The PDK used here is IHP SG13G2 with a modified .lib file: the timing, capacitance and power values were changed, while the .lef, .gds and wire RC files are unchanged. All results below are for the modified .lib, and differ from what the original PDK gives.

File: src/rtl/tt_sweep.sv
// tt_sweep: sweeps a 7-input combinational function block through all 128
// minterms, assembles its truth table and compares it with an expected table.
// Results: match flag, mismatch count, first mismatching minterm, on-set size.
// Optional build macro TT_SWEEP_FREG_EN: registers f_in_i before comparison
// (one extra cycle of latency, compare index lags drive index by one).
module tt_sweep (
    input  logic         clk,
    input  logic         rst,
    input  logic         start_i,
    input  logic [127:0] expected_i,
    output logic         x0_o,
    output logic         x1_o,
    output logic         x2_o,
    output logic         x3_o,
    output logic         x4_o,
    output logic         x5_o,
    output logic         x6_o,
    input  logic         f_in_i,
    output logic         busy_o,
    output logic         done_o,
    output logic [127:0] tt_o,
    output logic         match_o,
    output logic [7:0]   mismatch_cnt_o,
    output logic [6:0]   first_bad_o,
    output logic         first_bad_vld_o,
    output logic [7:0]   ones_cnt_o
);

    typedef enum logic [1:0] {
        S_IDLE = 2'd0,
        S_RUN  = 2'd1,
        S_DONE = 2'd2
    } state_t;

    state_t       state_q, state_d;
    logic [7:0]   cnt_q, cnt_d;       // capture-edge counter within RUN
    logic [6:0]   x_q, x_d;
    logic [127:0] exp_q, exp_d;
    logic [127:0] tt_q, tt_d;
    logic [7:0]   ones_q, ones_d;
    logic [7:0]   mis_q, mis_d;
    logic [6:0]   fb_q, fb_d;
    logic         fbv_q, fbv_d;
    logic         match_q, match_d;
    logic         busy_q, busy_d;
    logic         done_q, done_d;

    logic         cap_en_s;           // this RUN edge stores a truth-table bit
    logic [6:0]   cap_idx_s;          // minterm being stored
    logic         cap_bit_s;          // value being stored
    logic         cap_last_s;         // this RUN edge stores minterm 127
    logic         mism_s;

`ifdef TT_SWEEP_FREG_EN
    logic f_q;

    // Pipeline register on the function-block output for deep networks.
    always_ff @(posedge clk) begin
        if (rst) begin
            f_q <= 1'b0;
        end else begin
            f_q <= f_in_i;
        end
    end

    // First RUN edge only primes f_q; minterm cnt-1 is stored afterwards.
    assign cap_en_s   = (cnt_q != 8'd0);
    assign cap_idx_s  = cnt_q[6:0] - 7'd1;
    assign cap_bit_s  = f_q;
    assign cap_last_s = (cnt_q == 8'd128);
`else
    assign cap_en_s   = 1'b1;
    assign cap_idx_s  = cnt_q[6:0];
    assign cap_bit_s  = f_in_i;
    assign cap_last_s = (cnt_q == 8'd127);
`endif

    assign mism_s = cap_bit_s ^ exp_q[cap_idx_s];

    // Next-state and datapath update for the IDLE/RUN/DONE sweep sequence.
    always_comb begin
        state_d = state_q;
        cnt_d   = cnt_q;
        x_d     = x_q;
        exp_d   = exp_q;
        tt_d    = tt_q;
        ones_d  = ones_q;
        mis_d   = mis_q;
        fb_d    = fb_q;
        fbv_d   = fbv_q;
        match_d = match_q;
        busy_d  = busy_q;
        done_d  = 1'b0;
        case (state_q)
            S_IDLE: begin
                if (start_i) begin
                    state_d = S_RUN;
                    cnt_d   = 8'd0;
                    x_d     = 7'd0;
                    exp_d   = expected_i;
                    tt_d    = 128'd0;
                    ones_d  = 8'd0;
                    mis_d   = 8'd0;
                    fb_d    = 7'd0;
                    fbv_d   = 1'b0;
                    match_d = 1'b0;
                    busy_d  = 1'b1;
                end else begin
                    state_d = S_IDLE;
                end
            end
            S_RUN: begin
                if (cap_en_s) begin
                    tt_d[cap_idx_s] = cap_bit_s;
                    ones_d = ones_q + {7'd0, cap_bit_s};
                    if (mism_s) begin
                        mis_d = mis_q + 8'd1;
                        if (!fbv_q) begin
                            fb_d  = cap_idx_s;
                            fbv_d = 1'b1;
                        end else begin
                            fb_d  = fb_q;
                        end
                    end else begin
                        mis_d = mis_q;
                    end
                end else begin
                    tt_d = tt_q;
                end
                // Drive index saturates at 127 (holds there in the registered build).
                if (cnt_q >= 8'd126) begin
                    x_d = 7'd127;
                end else begin
                    x_d = cnt_q[6:0] + 7'd1;
                end
                if (cap_last_s) begin
                    state_d = S_DONE;
                    busy_d  = 1'b0;
                    done_d  = 1'b1;
                    match_d = (mis_d == 8'd0);
                end else begin
                    cnt_d   = cnt_q + 8'd1;
                end
            end
            S_DONE: begin
                state_d = S_IDLE;
            end
            default: begin
                state_d = S_IDLE;
            end
        endcase
    end

    // State and result registers with synchronous reset.
    always_ff @(posedge clk) begin
        if (rst) begin
            state_q <= S_IDLE;
            cnt_q   <= 8'd0;
            x_q     <= 7'd0;
            exp_q   <= 128'd0;
            tt_q    <= 128'd0;
            ones_q  <= 8'd0;
            mis_q   <= 8'd0;
            fb_q    <= 7'd0;
            fbv_q   <= 1'b0;
            match_q <= 1'b0;
            busy_q  <= 1'b0;
            done_q  <= 1'b0;
        end else begin
            state_q <= state_d;
            cnt_q   <= cnt_d;
            x_q     <= x_d;
            exp_q   <= exp_d;
            tt_q    <= tt_d;
            ones_q  <= ones_d;
            mis_q   <= mis_d;
            fb_q    <= fb_d;
            fbv_q   <= fbv_d;
            match_q <= match_d;
            busy_q  <= busy_d;
            done_q  <= done_d;
        end
    end

    assign x0_o            = x_q[0];
    assign x1_o            = x_q[1];
    assign x2_o            = x_q[2];
    assign x3_o            = x_q[3];
    assign x4_o            = x_q[4];
    assign x5_o            = x_q[5];
    assign x6_o            = x_q[6];
    assign busy_o          = busy_q;
    assign done_o          = done_q;
    assign tt_o            = tt_q;
    assign match_o         = match_q;
    assign mismatch_cnt_o  = mis_q;
    assign first_bad_o     = fb_q;
    assign first_bad_vld_o = fbv_q;
    assign ones_cnt_o      = ones_q;

endmodule

File: config.mk
export PLATFORM = ihp-sg13g2
export DESIGN_NAME = tt_sweep
export DESIGN_NICKNAME = d
export VERILOG_FILES = /design/src/rtl/tt_sweep.sv
export SDC_FILE = /design/constraint.sdc
export NUM_CORES = 1
export LEC_CHECK = 0
export BUFFER_PORTS_ARGS = -buffer_cell sg13g2_buf_4
export CAP_MARGIN = 20
export CORE_ASPECT_RATIO = 1.2
export CORE_MARGIN = 20
export CORE_UTILIZATION = 51
export DETAILED_ROUTE_END_ITERATION = 10
export LIB_FILES = /design/modified/sg13g2_stdcell_typ_1p20V_25C.lib
export PLACE_DENSITY_LB_ADDON = 0.2
export SYNTH_ARGS = -nofsm -noshare
export SYNTH_HDL_FRONTEND = slang
export SYNTH_SLANG_ARGS = --single-unit
File: constraint.sdc
create_clock -name clk -period 1.45 [get_ports clk]
set_input_delay 0.145 -clock clk [delete_from_list [all_inputs] [get_ports clk]]
set_output_delay 0.145 -clock clk [all_outputs]
set_load 0.01 [all_outputs]
File: ihp-sg13g2_excerpts/config.mk
# From ihp-sg13g2/config.mk (excerpt)
# A value set with ?= is a default, which the design's own settings replace.
export DONT_USE_CELLS += \
sg13g2_lgcp_1 \
sg13g2_sighold \
sg13g2_slgcp_1 \
sg13g2_dfrbp_2
export MIN_ROUTING_LAYER    ?= Metal2
export MAX_ROUTING_LAYER    ?= Metal5
File: ihp-sg13g2_excerpts/tech.lef
# From ihp-sg13g2/lef/sg13g2_tech.lef (excerpt)
LAYER Metal1
  TYPE ROUTING ;
  DIRECTION HORIZONTAL ;
  PITCH 0.42 ;
  WIDTH 0.16 ;
END Metal1
LAYER Metal2
  TYPE ROUTING ;
  DIRECTION VERTICAL ;
  PITCH 0.48 ;
  WIDTH 0.20 ;
END Metal2
LAYER Metal3
  TYPE ROUTING ;
  DIRECTION HORIZONTAL ;
  PITCH 0.42 ;
  WIDTH 0.20 ;
END Metal3
LAYER Metal4
  TYPE ROUTING ;
  DIRECTION VERTICAL ;
  PITCH 0.48 ;
  WIDTH 0.20 ;
END Metal4
LAYER Metal5
  TYPE ROUTING ;
  DIRECTION HORIZONTAL ;
  PITCH 0.42 ;
  WIDTH 0.20 ;
END Metal5
# From ihp-sg13g2/lef/sg13g2_stdcell.lef (excerpt)
SITE CoreSite
  CLASS CORE ;
  SIZE 0.48 BY 3.78 ;
END CoreSite
File: ihp-sg13g2_excerpts/setRC.tcl
# From ihp-sg13g2/setRC.tcl (excerpt)
# kohm/um and pF/um, for estimates until the routed wires are extracted.
set_layer_rc -layer Metal2 -resistance 2.53519E-03 -capacitance 1.69121E-04
set_layer_rc -layer Metal3 -resistance 1.54329E-03 -capacitance 1.82832E-04
set_layer_rc -layer Metal4 -resistance 6.31424E-04 -capacitance 1.66454E-04
set_layer_rc -layer Metal5 -resistance 6.84051E-04 -capacitance 8.57431E-05
set_wire_rc -signal -resistance 2.07259E-03 -capacitance 1.73072E-04
set_wire_rc -clock -resistance 2.48603E-03 -capacitance 1.44812E-04
File: ihp-sg13g2_excerpts/modified/cells.lib
/* modified .lib: these are not the original PDK's values */
/* An excerpt, not the whole library; the values are the modified ones that the flow read. It holds,
   for a selection of cell families, the type with the most instances after synthesis. Some cells of
   the worst setup path after layout are included. Delay tables are given for some arcs of that
   path, cut to the rows and columns near its slews and loads. Where several tables fit an arc's
   edges, the slowest sets its delay; tables that set no delay on this path are left out. Further
   tables are examples, with their first few index points only. Other cells, attributes and tables
   are omitted. */
/* /design/modified/sg13g2_stdcell_typ_1p20V_25C.lib (modified) */
library (sg13g2_stdcell_typ_1p20V_25C) {
  delay_model : table_lookup;
  capacitive_load_unit (1,pf);
  leakage_power_unit : "1pW";
  time_unit : "1ns";
  voltage_unit : "1V";
  input_threshold_pct_fall : 50;
  input_threshold_pct_rise : 50;
  nom_voltage : 1.2;
  output_threshold_pct_fall : 50;
  output_threshold_pct_rise : 50;
  slew_lower_threshold_pct_fall : 20;
  slew_lower_threshold_pct_rise : 20;
  slew_upper_threshold_pct_fall : 80;
  slew_upper_threshold_pct_rise : 80;
  power_lut_template (POWER_7x7ds1) {
    variable_1 : input_transition_time;
    variable_2 : total_output_net_capacitance;
  }
  lu_table_template (TIMING_DELAY_7x7ds1) {
    variable_1 : input_net_transition;
    variable_2 : total_output_net_capacitance;
  }
  power_lut_template (passive_POWER_7x1ds1) {
    variable_1 : input_transition_time;
  }
  cell (sg13g2_a21oi_1) {
    area : 9.072;
    cell_leakage_power : 271.31;
    pin (Y) {
      direction : "output";
      function : "!((A1*A2)+B1)";
      timing () {
        related_pin : "A2";
        timing_sense : negative_unate;
        timing_type : combinational;
        cell_fall (TIMING_DELAY_7x7ds1) {
          index_1 ("0.0186, 0.0966");
          index_2 ("0.001, 0.0234");
          values ( \
            "0.0384792, 0.121654", \
            "0.0638222, 0.154513" \
          );
        }
      }
      internal_power () {
        related_pin : "B1";
        rise_power (POWER_7x7ds1) {
          index_1 ("0.0186, 0.0966, 0.174");
          index_2 ("0.001, 0.0234, 0.039");
          values ( \
            "0.00282212, 0.00338519, 0.00333325", \
            "0.00274732, 0.00307201, 0.00313245", \
            "0.00294111, 0.00297568, 0.00305056" \
          );
        }
      }
    }
    pin (A1) {
      direction : "input";
      capacitance : 0.00274267;
      rise_capacitance : 0.00271719;
      fall_capacitance : 0.00276815;
    }
    pin (A2) {
      direction : "input";
      capacitance : 0.00277504;
      rise_capacitance : 0.0028172;
      fall_capacitance : 0.00273288;
    }
    pin (B1) {
      direction : "input";
      capacitance : 0.00261924;
      rise_capacitance : 0.00268341;
      fall_capacitance : 0.00255509;
    }
  }
  cell (sg13g2_and2_1) {
    area : 9.072;
    cell_leakage_power : 297.238;
    pin (X) {
      direction : "output";
      function : "(A*B)";
    }
    pin (A) {
      direction : "input";
      capacitance : 0.00233916;
      rise_capacitance : 0.00234082;
      fall_capacitance : 0.00233748;
    }
    pin (B) {
      direction : "input";
      capacitance : 0.00233323;
      rise_capacitance : 0.00238234;
      fall_capacitance : 0.00228412;
    }
  }
  cell (sg13g2_and4_1) {
    area : 14.5152;
    pin (X) {
      direction : "output";
      function : "(A*B*C*D)";
      timing () {
        related_pin : "B";
        timing_sense : positive_unate;
        timing_type : combinational;
        cell_rise (TIMING_DELAY_7x7ds1) {
          index_1 ("0.0186, 0.0966");
          index_2 ("0.001, 0.0234, 0.039");
          values ( \
            "0.139065, 0.229769, 0.278782", \
            "0.17118, 0.262194, 0.311721" \
          );
        }
      }
    }
    pin (A) {
      direction : "input";
      capacitance : 0.00218019;
      rise_capacitance : 0.00216789;
      fall_capacitance : 0.00219249;
    }
    pin (B) {
      direction : "input";
      capacitance : 0.00229613;
      rise_capacitance : 0.00232784;
      fall_capacitance : 0.00226441;
    }
    pin (C) {
      direction : "input";
      capacitance : 0.00229189;
      rise_capacitance : 0.00233217;
      fall_capacitance : 0.00225162;
    }
    pin (D) {
      direction : "input";
      capacitance : 0.00229922;
      rise_capacitance : 0.00234818;
      fall_capacitance : 0.00225025;
    }
  }
  cell (sg13g2_buf_1) {
    area : 7.2576;
    cell_leakage_power : 150.031;
    pin (X) {
      direction : "output";
      function : "A";
      timing () {
        related_pin : "A";
        timing_sense : positive_unate;
        timing_type : combinational;
        cell_rise (TIMING_DELAY_7x7ds1) {
          index_1 ("0.0186, 0.0966, 0.174");
          index_2 ("0.001, 0.0234");
          values ( \
            "0.0337966, 0.0784142", \
            "0.0564225, 0.101475", \
            "0.0705758, 0.11613" \
          );
        }
      }
    }
    pin (A) {
      direction : "input";
      capacitance : 0.00201442;
      rise_capacitance : 0.00204053;
      fall_capacitance : 0.0019883;
    }
  }
  cell (sg13g2_dfrbpq_1) {
    area : 48.9888;
    cell_leakage_power : 592.199;
    pin (Q) {
      direction : "output";
      function : "IQ";
    }
    pin (CLK) {
      direction : "input";
      capacitance : 0.00240962;
      rise_capacitance : 0.00258333;
      fall_capacitance : 0.00220696;
      internal_power () {
        rise_power (passive_POWER_7x1ds1) {
          index_1 ("0.0186, 0.0966, 0.174");
          values ( \
            "0.0113782, 0.0109803, 0.0110075" \
          );
        }
      }
    }
    pin (D) {
      direction : "input";
      capacitance : 0.00123507;
      rise_capacitance : 0.00122629;
      fall_capacitance : 0.00124386;
    }
    pin (RESET_B) {
      direction : "input";
      capacitance : 0.00442539;
      rise_capacitance : 0.00443403;
      fall_capacitance : 0.00441819;
    }
    ff (IQ,IQN) {
      clear : "RESET_B'";
      clocked_on : "CLK";
      next_state : "D";
    }
  }
  cell (sg13g2_dfrbpq_2) {
    area : 50.8032;
    pin (Q) {
      direction : "output";
      function : "IQ";
      timing () {
        related_pin : "CLK";
        timing_sense : non_unate;
        timing_type : rising_edge;
        cell_rise (TIMING_DELAY_7x7ds1) {
          index_1 ("0.0186, 0.0966");
          index_2 ("0.001, 0.0468");
          values ( \
            "0.125609, 0.179434", \
            "0.153771, 0.207589" \
          );
        }
      }
    }
    pin (CLK) {
      direction : "input";
      capacitance : 0.00241778;
      rise_capacitance : 0.00259179;
      fall_capacitance : 0.00221477;
    }
    pin (D) {
      direction : "input";
      capacitance : 0.00123825;
      rise_capacitance : 0.0012296;
      fall_capacitance : 0.00124692;
    }
    pin (RESET_B) {
      direction : "input";
      capacitance : 0.00446373;
      rise_capacitance : 0.00447274;
      fall_capacitance : 0.00445622;
    }
    ff (IQ,IQN) {
      clear : "RESET_B'";
      clocked_on : "CLK";
      next_state : "D";
    }
  }
  cell (sg13g2_inv_1) {
    area : 5.4432;
    cell_leakage_power : 116.556;
    pin (Y) {
      direction : "output";
      function : "!(A)";
      timing () {
        related_pin : "A";
        timing_sense : negative_unate;
        timing_type : combinational;
        cell_rise (TIMING_DELAY_7x7ds1) {
          index_1 ("0.0186, 0.0966, 0.174");
          index_2 ("0.001, 0.0234, 0.039");
          values ( \
            "0.0176856, 0.0730113, 0.110198", \
            "0.0342567, 0.109546, 0.148214", \
            "0.042535, 0.138486, 0.181664" \
          );
        }
      }
    }
    pin (A) {
      direction : "input";
      capacitance : 0.00252336;
      rise_capacitance : 0.0025689;
      fall_capacitance : 0.00247782;
    }
  }
  cell (sg13g2_mux2_1) {
    area : 18.144;
    cell_leakage_power : 339.948;
    pin (X) {
      direction : "output";
      function : "(!S*A0)+(S*A1)";
      timing () {
        related_pin : "S";
        timing_sense : negative_unate;
        timing_type : combinational;
        when : "(A0 * !A1)";
        cell_fall (TIMING_DELAY_7x7ds1) {
          index_1 ("0.0186, 0.0966");
          index_2 ("0.001, 0.0234");
          values ( \
            "0.110886, 0.163747", \
            "0.137594, 0.190398" \
          );
        }
      }
    }
    pin (A0) {
      direction : "input";
      capacitance : 0.00255811;
      rise_capacitance : 0.00259717;
      fall_capacitance : 0.00251903;
    }
    pin (A1) {
      direction : "input";
      capacitance : 0.00265384;
      rise_capacitance : 0.00269275;
      fall_capacitance : 0.00261493;
    }
    pin (S) {
      direction : "input";
      capacitance : 0.00464629;
      rise_capacitance : 0.00468886;
      fall_capacitance : 0.00460371;
    }
  }
  cell (sg13g2_nand2_1) {
    area : 7.2576;
    cell_leakage_power : 114.556;
    pin (Y) {
      direction : "output";
      function : "!(A*B)";
      timing () {
        related_pin : "A";
        timing_sense : negative_unate;
        timing_type : combinational;
        cell_rise (TIMING_DELAY_7x7ds1) {
          index_1 ("0.0186, 0.0966");
          index_2 ("0.001, 0.0234, 0.039");
          values ( \
            "0.0156754, 0.0599336, 0.0897662", \
            "0.0301569, 0.089364, 0.120261" \
          );
        }
      }
      internal_power () {
        related_pin : "B";
        rise_power (POWER_7x7ds1) {
          index_1 ("0.0186, 0.0966");
          index_2 ("0.001, 0.0234");
          values ( \
            "0.00235932, 0.00253777", \
            "0.00217481, 0.00237313" \
          );
        }
      }
    }
    pin (A) {
      direction : "input";
      capacitance : 0.00297251;
      rise_capacitance : 0.00301547;
      fall_capacitance : 0.00292955;
    }
    pin (B) {
      direction : "input";
      capacitance : 0.00306746;
      rise_capacitance : 0.00318891;
      fall_capacitance : 0.00294601;
    }
  }
  cell (sg13g2_nor2_1) {
    area : 7.2576;
    cell_leakage_power : 196.529;
    pin (Y) {
      direction : "output";
      function : "!(A+B)";
    }
    pin (A) {
      direction : "input";
      capacitance : 0.00294946;
      rise_capacitance : 0.00292181;
      fall_capacitance : 0.0029771;
    }
    pin (B) {
      direction : "input";
      capacitance : 0.00283149;
      rise_capacitance : 0.00290299;
      fall_capacitance : 0.00275998;
    }
  }
  cell (sg13g2_nor4_2) {
    area : 21.7728;
    pin (Y) {
      direction : "output";
      function : "!(A+B+C+D)";
      timing () {
        related_pin : "C";
        timing_sense : negative_unate;
        timing_type : combinational;
        cell_rise (TIMING_DELAY_7x7ds1) {
          index_1 ("0.0186, 0.0966, 0.174");
          index_2 ("0.001, 0.0468");
          values ( \
            "0.070447, 0.28221", \
            "0.0886771, 0.302324", \
            "0.100932, 0.321026" \
          );
        }
      }
    }
    pin (A) {
      direction : "input";
      capacitance : 0.00558611;
      rise_capacitance : 0.00552158;
      fall_capacitance : 0.00565064;
    }
    pin (B) {
      direction : "input";
      capacitance : 0.00554565;
      rise_capacitance : 0.00552882;
      fall_capacitance : 0.00556246;
    }
    pin (C) {
      direction : "input";
      capacitance : 0.0055019;
      rise_capacitance : 0.00552915;
      fall_capacitance : 0.00547465;
    }
    pin (D) {
      direction : "input";
      capacitance : 0.00536795;
      rise_capacitance : 0.00554712;
      fall_capacitance : 0.00518878;
    }
  }
  cell (sg13g2_o21ai_1) {
    area : 9.072;
    cell_leakage_power : 169.698;
    pin (Y) {
      direction : "output";
      function : "!((A1+A2)*B1)";
      timing () {
        related_pin : "A1";
        timing_sense : negative_unate;
        timing_type : combinational;
        cell_rise (TIMING_DELAY_7x7ds1) {
          index_1 ("0.0186, 0.0966, 0.174");
          index_2 ("0.001, 0.0234");
          values ( \
            "0.070852, 0.237045", \
            "0.101069, 0.271394", \
            "0.120717, 0.300791" \
          );
        }
      }
    }
    pin (A1) {
      direction : "input";
      capacitance : 0.00343898;
      rise_capacitance : 0.00353346;
      fall_capacitance : 0.0033445;
    }
    pin (A2) {
      direction : "input";
      capacitance : 0.00340741;
      rise_capacitance : 0.00359809;
      fall_capacitance : 0.00321673;
    }
    pin (B1) {
      direction : "input";
      capacitance : 0.00327382;
      rise_capacitance : 0.00336561;
      fall_capacitance : 0.00318203;
    }
  }
  cell (sg13g2_or2_1) {
    area : 9.072;
    cell_leakage_power : 127.533;
    pin (X) {
      direction : "output";
      function : "(A+B)";
    }
    pin (A) {
      direction : "input";
      capacitance : 0.00180219;
      rise_capacitance : 0.00179529;
      fall_capacitance : 0.00180908;
    }
    pin (B) {
      direction : "input";
      capacitance : 0.0016769;
      rise_capacitance : 0.00171474;
      fall_capacitance : 0.00163905;
    }
  }
  cell (sg13g2_or4_1) {
    area : 14.5152;
    pin (X) {
      direction : "output";
      function : "(A+B+C+D)";
      timing () {
        related_pin : "C";
        timing_sense : positive_unate;
        timing_type : combinational;
        cell_fall (TIMING_DELAY_7x7ds1) {
          index_1 ("0.0186, 0.0966");
          index_2 ("0.001, 0.0234");
          values ( \
            "0.179537, 0.273107", \
            "0.207214, 0.301474" \
          );
        }
      }
    }
    pin (A) {
      direction : "input";
      capacitance : 0.00188913;
      rise_capacitance : 0.00189874;
      fall_capacitance : 0.00187952;
    }
    pin (B) {
      direction : "input";
      capacitance : 0.00182292;
      rise_capacitance : 0.00184854;
      fall_capacitance : 0.0017973;
    }
    pin (C) {
      direction : "input";
      capacitance : 0.001799;
      rise_capacitance : 0.00183622;
      fall_capacitance : 0.0017618;
    }
    pin (D) {
      direction : "input";
      capacitance : 0.00173907;
      rise_capacitance : 0.0018152;
      fall_capacitance : 0.00166295;
    }
  }
  cell (sg13g2_tiehi) {
    area : 7.2576;
    cell_leakage_power : 66.1954;
    pin (L_HI) {
      direction : "output";
      function : "1";
    }
  }
  cell (sg13g2_xnor2_1) {
    area : 14.5152;
    cell_leakage_power : 241.511;
    pin (Y) {
      direction : "output";
      function : "!(A^B)";
      timing () {
        related_pin : "A";
        timing_sense : non_unate;
        timing_type : combinational;
        cell_rise (TIMING_DELAY_7x7ds1) {
          index_1 ("0.0186, 0.0966, 0.174");
          index_2 ("0.001, 0.0234, 0.039");
          values ( \
            "0.0451488, 0.154724, 0.229368", \
            "0.0680084, 0.181424, 0.25637", \
            "0.0822092, 0.204485, 0.280078" \
          );
        }
      }
    }
    pin (A) {
      direction : "input";
      capacitance : 0.00573423;
      rise_capacitance : 0.00576808;
      fall_capacitance : 0.00570037;
    }
    pin (B) {
      direction : "input";
      capacitance : 0.00519008;
      rise_capacitance : 0.0052118;
      fall_capacitance : 0.00516835;
    }
  }
}
The following results are with the modified .lib, not the original.
# After elaboration in Yosys (flattened, before gate mapping)
# Cells that the tools add are included.
[totals]
inputBits = 132
regBits = 300
word_cells = 71
[op_classes]
n_eq_ne = 7
n_lt_le_gt_ge = 3
n_reduce_logical = 11
n_bitwise = 2
muxes = 32
n_addsub = 4
[ops]
columns = ["cell", "count"]
rows = [
  ["case mux 128 bit (2 select lines)", 1],
  ["bitwise mux 128 bit", 1],
  ["two-way mux 128 bit", 1],
  ["case mux 8 bit (2 select lines)", 3],
  ["two-way mux 8 bit", 4],
  ["two-way mux 7 bit", 4],
  ["case mux 7 bit (2 select lines)", 2],
  ["adder 8 x 1 -> 8 bit (second input constant)", 2],
  ["!= test 2 bit (second input constant)", 5],
  ["two-way mux 1 bit", 9],
  ["AND reduction 3 bit", 3],
  ["adder 8 x 1 -> 8 bit", 1],
  ["equality test 8 x 7 -> 1 bit (second input constant)", 1],
  ["greater-or-equal comparator 8 x 7 -> 1 bit (second input constant)", 1],
  ["zero test 8 bit", 1],
  ["< comparator 7 x 8 -> 1 bit (second input constant)", 1],
  ["adder 7 x 1 -> 7 bit (second input constant)", 1],
  ["binary-select mux 1 bit (select 7 bit)", 1],
  ["demux 1 bit (select 7 bit)", 1],
  ["greater-or-equal comparator 7 x 1 -> 1 bit (second input constant)", 1],
  ["case mux 1 bit (2 select lines)", 3],
  ["case mux 2 bit (2 select lines)", 1],
  ["AND reduction 2 bit", 2],
  ["AND reduction 4 bit", 1],
  ["other kinds (8)", 8],
]

# Logic depth before layout (Yosys ltp)
[logic_depth]
word_depth = 8
mapped_depth = 15

# Least setup slack after synthesis
# OpenSTA, ideal clock, no wires.
[synth_path]
path_type = "register -> register"
from = "register cnt_q[0]"
to = "register mis_q[5], in the netlist mismatch_cnt_o[5]"
path_buffers = 3
arrival_time_ps = 1390
setup_slack_ps = -41
stages_incl_launch_ff = 13
path_cell_list = "dfrbpq_1 buf_16 mux4_1 mux2_1 and2_1 or4_1 nor4_2 a21o_2 buf_8 and4_1 buf_4 nand3_1 a221oi_1"
[synth_via]
elab_chain_len = 6
[synth_lines]
columns = ["element", "line_no", "source"]
rows = [
  ["start, declared", "36", "logic [7:0] cnt_q, cnt_d;"],
  ["start signal, assigned", "171", "cnt_q <= cnt_d;"],
  ["binary-select mux 1 bit (select 7 bit)", "78", "assign mism_s = cap_bit_s ^ exp_q[cap_idx_s];"],
  ["two-way mux 1 bit (not written as such)", "78", ""],
  ["XOR 1 bit", "78", ""],
  ["two-way mux 8 bit", "116", "if (mism_s) begin"],
  ["two-way mux 8 bit", "94", "case (state_q)"],
  ["case mux 8 bit (2 select lines)", "94", ""],
  ["end signal, assigned", "176", "mis_q <= mis_d;"],
  ["end, declared", "41", "logic [7:0] mis_q, mis_d;"],
]
# No other way between the ends. The select of a mux whose other input is x is not followed.
# A chain may end at the register's enable or synchronous reset.

# Final worst setup path
[layout_path]
from = "register cnt_q[0]"
to = "register mis_q[4], in the netlist mismatch_cnt_o[4]"
# The elaborated chain is that of the path after synthesis.

# The excerpt's cells in the synthesized netlist
[synth_cells_by_type]
columns = ["cell", "count", "total_area_um2"]
rows = [
  ["nand2_1", 416, 3019.2],
  ["dfrbpq_1", 300, 14696.6],
  ["a21oi_1", 259, 2349.6],
  ["buf_1", 155, 1124.9],
  ["nor2_1", 106, 769.3],
  ["o21ai_1", 70, 635.0],
  ["mux2_1", 35, 635.0],
  ["or2_1", 22, 199.6],
  ["and2_1", 21, 190.5],
  ["inv_1", 16, 87.1],
  ["and4_1", 4, 58.1],
  ["xnor2_1", 4, 58.1],
  ["nor4_2", 1, 21.8],
  ["or4_1", 1, 14.5],
  ["tiehi", 1, 7.3],
  ["other types (20)", 382, 4410.2],
  ["total", 1793, 28276.9],
]

# Slew, load and delay along the final worst setup path
# Loads are pin plus wire capacitance. Wire resistance can move a delay away from a plain table lookup.
[layout_path_start]
path_type = "register -> register"
launch_clock_arrival_ns = 0.1852
[layout_arcs]
columns = ["cell", "pins", "edge_in_out", "input_wire_delay_ns", "input_transition_ns", "output_load_pF", "cell_delay_ns"]
rows = [
  ["dfrbpq_2", "CLK -> Q", "rise -> rise", 0.0000, 0.0153, 0.0291, 0.1574],
  ["buf_8", "A -> X", "rise -> rise", 0.0000, 0.0526, 0.0589, 0.0638],
  ["buf_1", "A -> X", "rise -> rise", 0.0016, 0.0289, 0.0074, 0.0495],
  ["mux2_1", "S -> X", "rise -> fall", 0.0001, 0.0266, 0.0078, 0.1297],
  ["a22oi_1", "B2 -> Y", "fall -> rise", 0.0001, 0.0378, 0.0077, 0.0844],
  ["a21oi_1", "A2 -> Y", "rise -> fall", 0.0001, 0.0904, 0.0029, 0.0696],
  ["or4_1", "C -> X", "fall -> fall", 0.0000, 0.0423, 0.0075, 0.2151],
  ["nor4_2", "C -> Y", "fall -> rise", 0.0001, 0.0588, 0.0037, 0.0923],
  ["buf_2", "A -> X", "rise -> rise", 0.0000, 0.0781, 0.0177, 0.0750],
  ["a21o_2", "A2 -> X", "rise -> rise", 0.0004, 0.0324, 0.0164, 0.1074],
  ["and4_1", "B -> X", "rise -> rise", 0.0002, 0.0434, 0.0118, 0.1930],
  ["buf_1", "A -> X", "rise -> rise", 0.0001, 0.0778, 0.0072, 0.0634],
  ["buf_2", "A -> X", "rise -> rise", 0.0000, 0.0271, 0.0088, 0.0490],
  ["a21oi_2", "A2 -> Y", "rise -> fall", 0.0001, 0.0200, 0.0098, 0.0528],
  ["nor3_2", "C -> Y", "fall -> rise", 0.0001, 0.0491, 0.0095, 0.0724],
]
[layout_path_end]
arrival_time_ns = 1.6631
required_time_ns = 1.5373
setup_slack_ns = -0.1258

The following results are with the modified .lib, not the original.
==> impl_results.md <==
- End-of-flow core utilization: 69.27%
- HPWL after DPL: 58,420 um
- Worst path bufs/invs: 5
- Hold Crit Class: input port to flip-flop
- CP cell instances: buf_8, buf_1, mux2_1, a22oi_1, a21oi_1, or4_1, nor4_2, buf_2, a21o_2, and4_1, buf_1, buf_2, a21oi_2, nor3_2
- Total GRT Usage: between 10% and 20%
- Max Root-Sink Buffers: 3
- Vias in the first global route: 14,774
- CTS tree: built
- Tap Count: 0
- Sequential cell area: 14,700 um^2
- First-pass GRT wire length: 107,400 um
- GR Overflow Total: 0
- Die Span X: 255.0 um
- Syn_area_per_cell: 15.77 um^2
- Full die area: 75,970 um^2
- Starting Density: 52.04%
- Crit path largest cell delay: between 200 and 250 ps
- Syn-to-layout area delta: 33.11%
- Num CTS Buffers: 47
- Clock latency on the worst-skew pair: 190 ps
- Max-Cap Viols: 0
- Synthesized instance count: 1,793
- Iteration-0 DRC Markers: 1,016
- Top cell family by delay on the critical path: simple AND/OR/NAND/NOR gates
- Vias: around 15,000
- Total Routed Length: 71,880 um
- IO Count: 294
- FP Rows: 67
- WS Path Type: flip-flop to flip-flop
- Final period util: 108.7%
- Via density: 5.848
- Root Driver: buf_8
- DRC violations left: 0
- Area of the multi-input gates: 11,770 um^2
- Setup TNS Final: -1435 ps
- Slew at the pin with the worst max-slew slack: 363.7 ps
- Clk_skew: 5.765 ps
- Unrepaired setup endpoints after global routing: yes
- Clk slew on worst S/H paths: 20 ps
- Min cycle time layout: 1576 ps
- Chip Height: about 300 um
- Pwr per Cell Area: 592.9 nW/um^2
- CTS sink count: 300
- Nets@finish: 2,692
- Final setup vio count: 17
- H-tree Lvls: 3
- Core area: 54,340 um^2
- Fin. Hold Viols: 0
- Mapped Area: 28,280 um^2
- Slew Viols, Final: 0
- WL per Instance: 28.07 um
- Share of cells above drive strength 1: 16.05%
- Worst path arrival time: 1660 ps
- Synth unique cells: 35
- Ys Warns: 1
- Largest fanout on the critical path: 8
- Min setup slack post-route: -125.8 ps
- Highest-count cells in the layout ignoring fill and taps: nand2_1, buf_4, tiehi
- Synthesis-stage register bit count: 300
- Sequential area share after synthesis: 51.97%
- N_diodes: 0
- Hold_buf cts: 0
- Max-fanout violation count: 0
- Peak VDD IR: 10.51 mV
- CP Launch Type: flip-flop
- Critical path data required time: 1540 ps
- Leak: roughly 1600 nW
- Failing checks: negative setup slack
- Most common cell after layout, fill and taps aside: nand2_1
- Fmax: 0.6346 GHz
- PortBufs: 293
- CP Capture Type: flip-flop
- Crit-path slowest cell: or4_1
- Fill cells: 2,594
- Status: finished, violations left
- Antenna-violating nets left: 0
- Worst slew margin: a little under nine tenths
- Initial antenna violation count: 0
- Pre-antenna DRT Iters: 5
- GP Congestion: 0.5686
- Largest net degree at the start of global routing: 9
-- cell usage after synthesis (all sizes together) --
cell | count | share of area [%]
nand3 | 182 | 5.8
or4 | 1 | 0.051
nand4 | 12 | 0.46
mux2 | 35 | 2.2
xnor2 | 4 | 0.21
or2 | 22 | 0.71
a21o | 6 | 0.28
nor4 | 4 | 0.19
nor2b | 19 | 0.62
a21oi | 259 | 8.3
tiehi | 1 | 0.026
o21ai | 70 | 2.2
nand2b | 26 | 0.83
nand3b | 5 | 0.22
inv | 17 | 0.35
and2 | 21 | 0.67
mux4 | 12 | 1.6
dfrbpq | 300 | 52
a22oi | 63 | 2.4
a221oi | 8 | 0.41
nor2 | 106 | 2.7
and3 | 1 | 0.045
nor3 | 14 | 0.47
and4 | 4 | 0.21
buf | 185 | 6.2
nand2 | 416 | 11
-- area by class of cell --
cell class,instances,area share [%]
sequential,300,39.05
multi-input combinational,1290,31.28
timing repair buffer,604,18.21
tie,300,5.784
clock buffer,49,5.384
inverter,17,0.2603
clock inverter,1,0.02892
-- metal layers --
metal / routed length, um / part of all wire (%) / track usage, % / vias up
Metal5: 57 / 0.079 / 0 / -
Metal4: 3592 / 5.0 / 0.6952 / 9
Metal3: 31260 / 43 / 18.68 / 529
Metal2: 36970 / 51 / 30.51 / 6830
Metal1: - / - / - / 7610
-- repair_timing --
item	4_1_cts	5_1_grt
setup buffers	13	4
pin swaps	22	15
resized for setup	14	16
endpoints found under the setup margin	17	19
-- logic make-up (layout without fill, tap and decap cells) --
kind of cell / count (synthesis) / after routing / share of synthesized area (%)
other cells: 1 / 300 / 0.02567
buf+inv: 202 / 671 / 6.545
compound gates: 406 / 406 / 13.66
flops: 300 / 300 / 51.97
simple gates: 833 / 833 / 23.73
mux: 47 / 47 / 3.863
xor+xnor: 4 / 4 / 0.2053
-- power breakdown --
group          internal [mW]  switching, mW
clock                   6.53           2.25
combinational          0.829          0.746
sequential              11.9          0.101
total                   19.2           3.10
-- worst reg2reg max path: cells and delay by family (launching register included) --
family	cells	stage delay [ps]
buffers and inverters	5	300
multiplexers	1	130
AND/OR/NAND/NOR	4	570
AO/OA/AOI/OAI	4	310
flip-flops	1	160
-- path summary, 6_finish.rpt --
| path | from | to | slack (ps) | depth (start not counted) |
|---|---|---|---|---|
| setup / recovery | cnt_q[0] | mismatch_cnt_o[4] | -130 | 14 |
| hold / removal | expected_i[83] | exp_q[83] | 80 | 3 |
| setup reg to reg | cnt_q[0] | mismatch_cnt_o[4] | -130 | 14 |
| hold reg to reg | exp_q[36] | exp_q[36] | 220 | 2 |
-- registers in the layout, summed over array words and instances, names as in the netlist --
signal / flops
x_q: 7
first_bad_vld_o: 1
done_o: 1
ones_cnt_o: 8
busy_o: 1
mismatch_cnt_o: 8
match_o: 1
state_q: 2
exp_q: 128
tt_o: 128
first_bad_o: 7
cnt_q: 8
-- through the flow --
step | total power [mW] | worst slack, ps | cell area [um^2] | cells | hold slack, ps
2_1_floorplan | 12.88 | -40.80 | 30450 | 2092 | 196.7
3_3_place_gp | 13.48 | -86.24 | 35330 | 2495 | 212.6
3_5_place_dp | 13.52 | -132.3 | 35330 | 2495 | 214.5
4_1_cts | 22.27 | -61.30 | 37520 | 2557 | 56.63
5_1_grt | 22.77 | -200.4 | 37640 | 2561 | 53.63
6_report | 22.32 | -125.8 | 37640 | 2561 | 78.04
(Power assumes the default switching activity.)
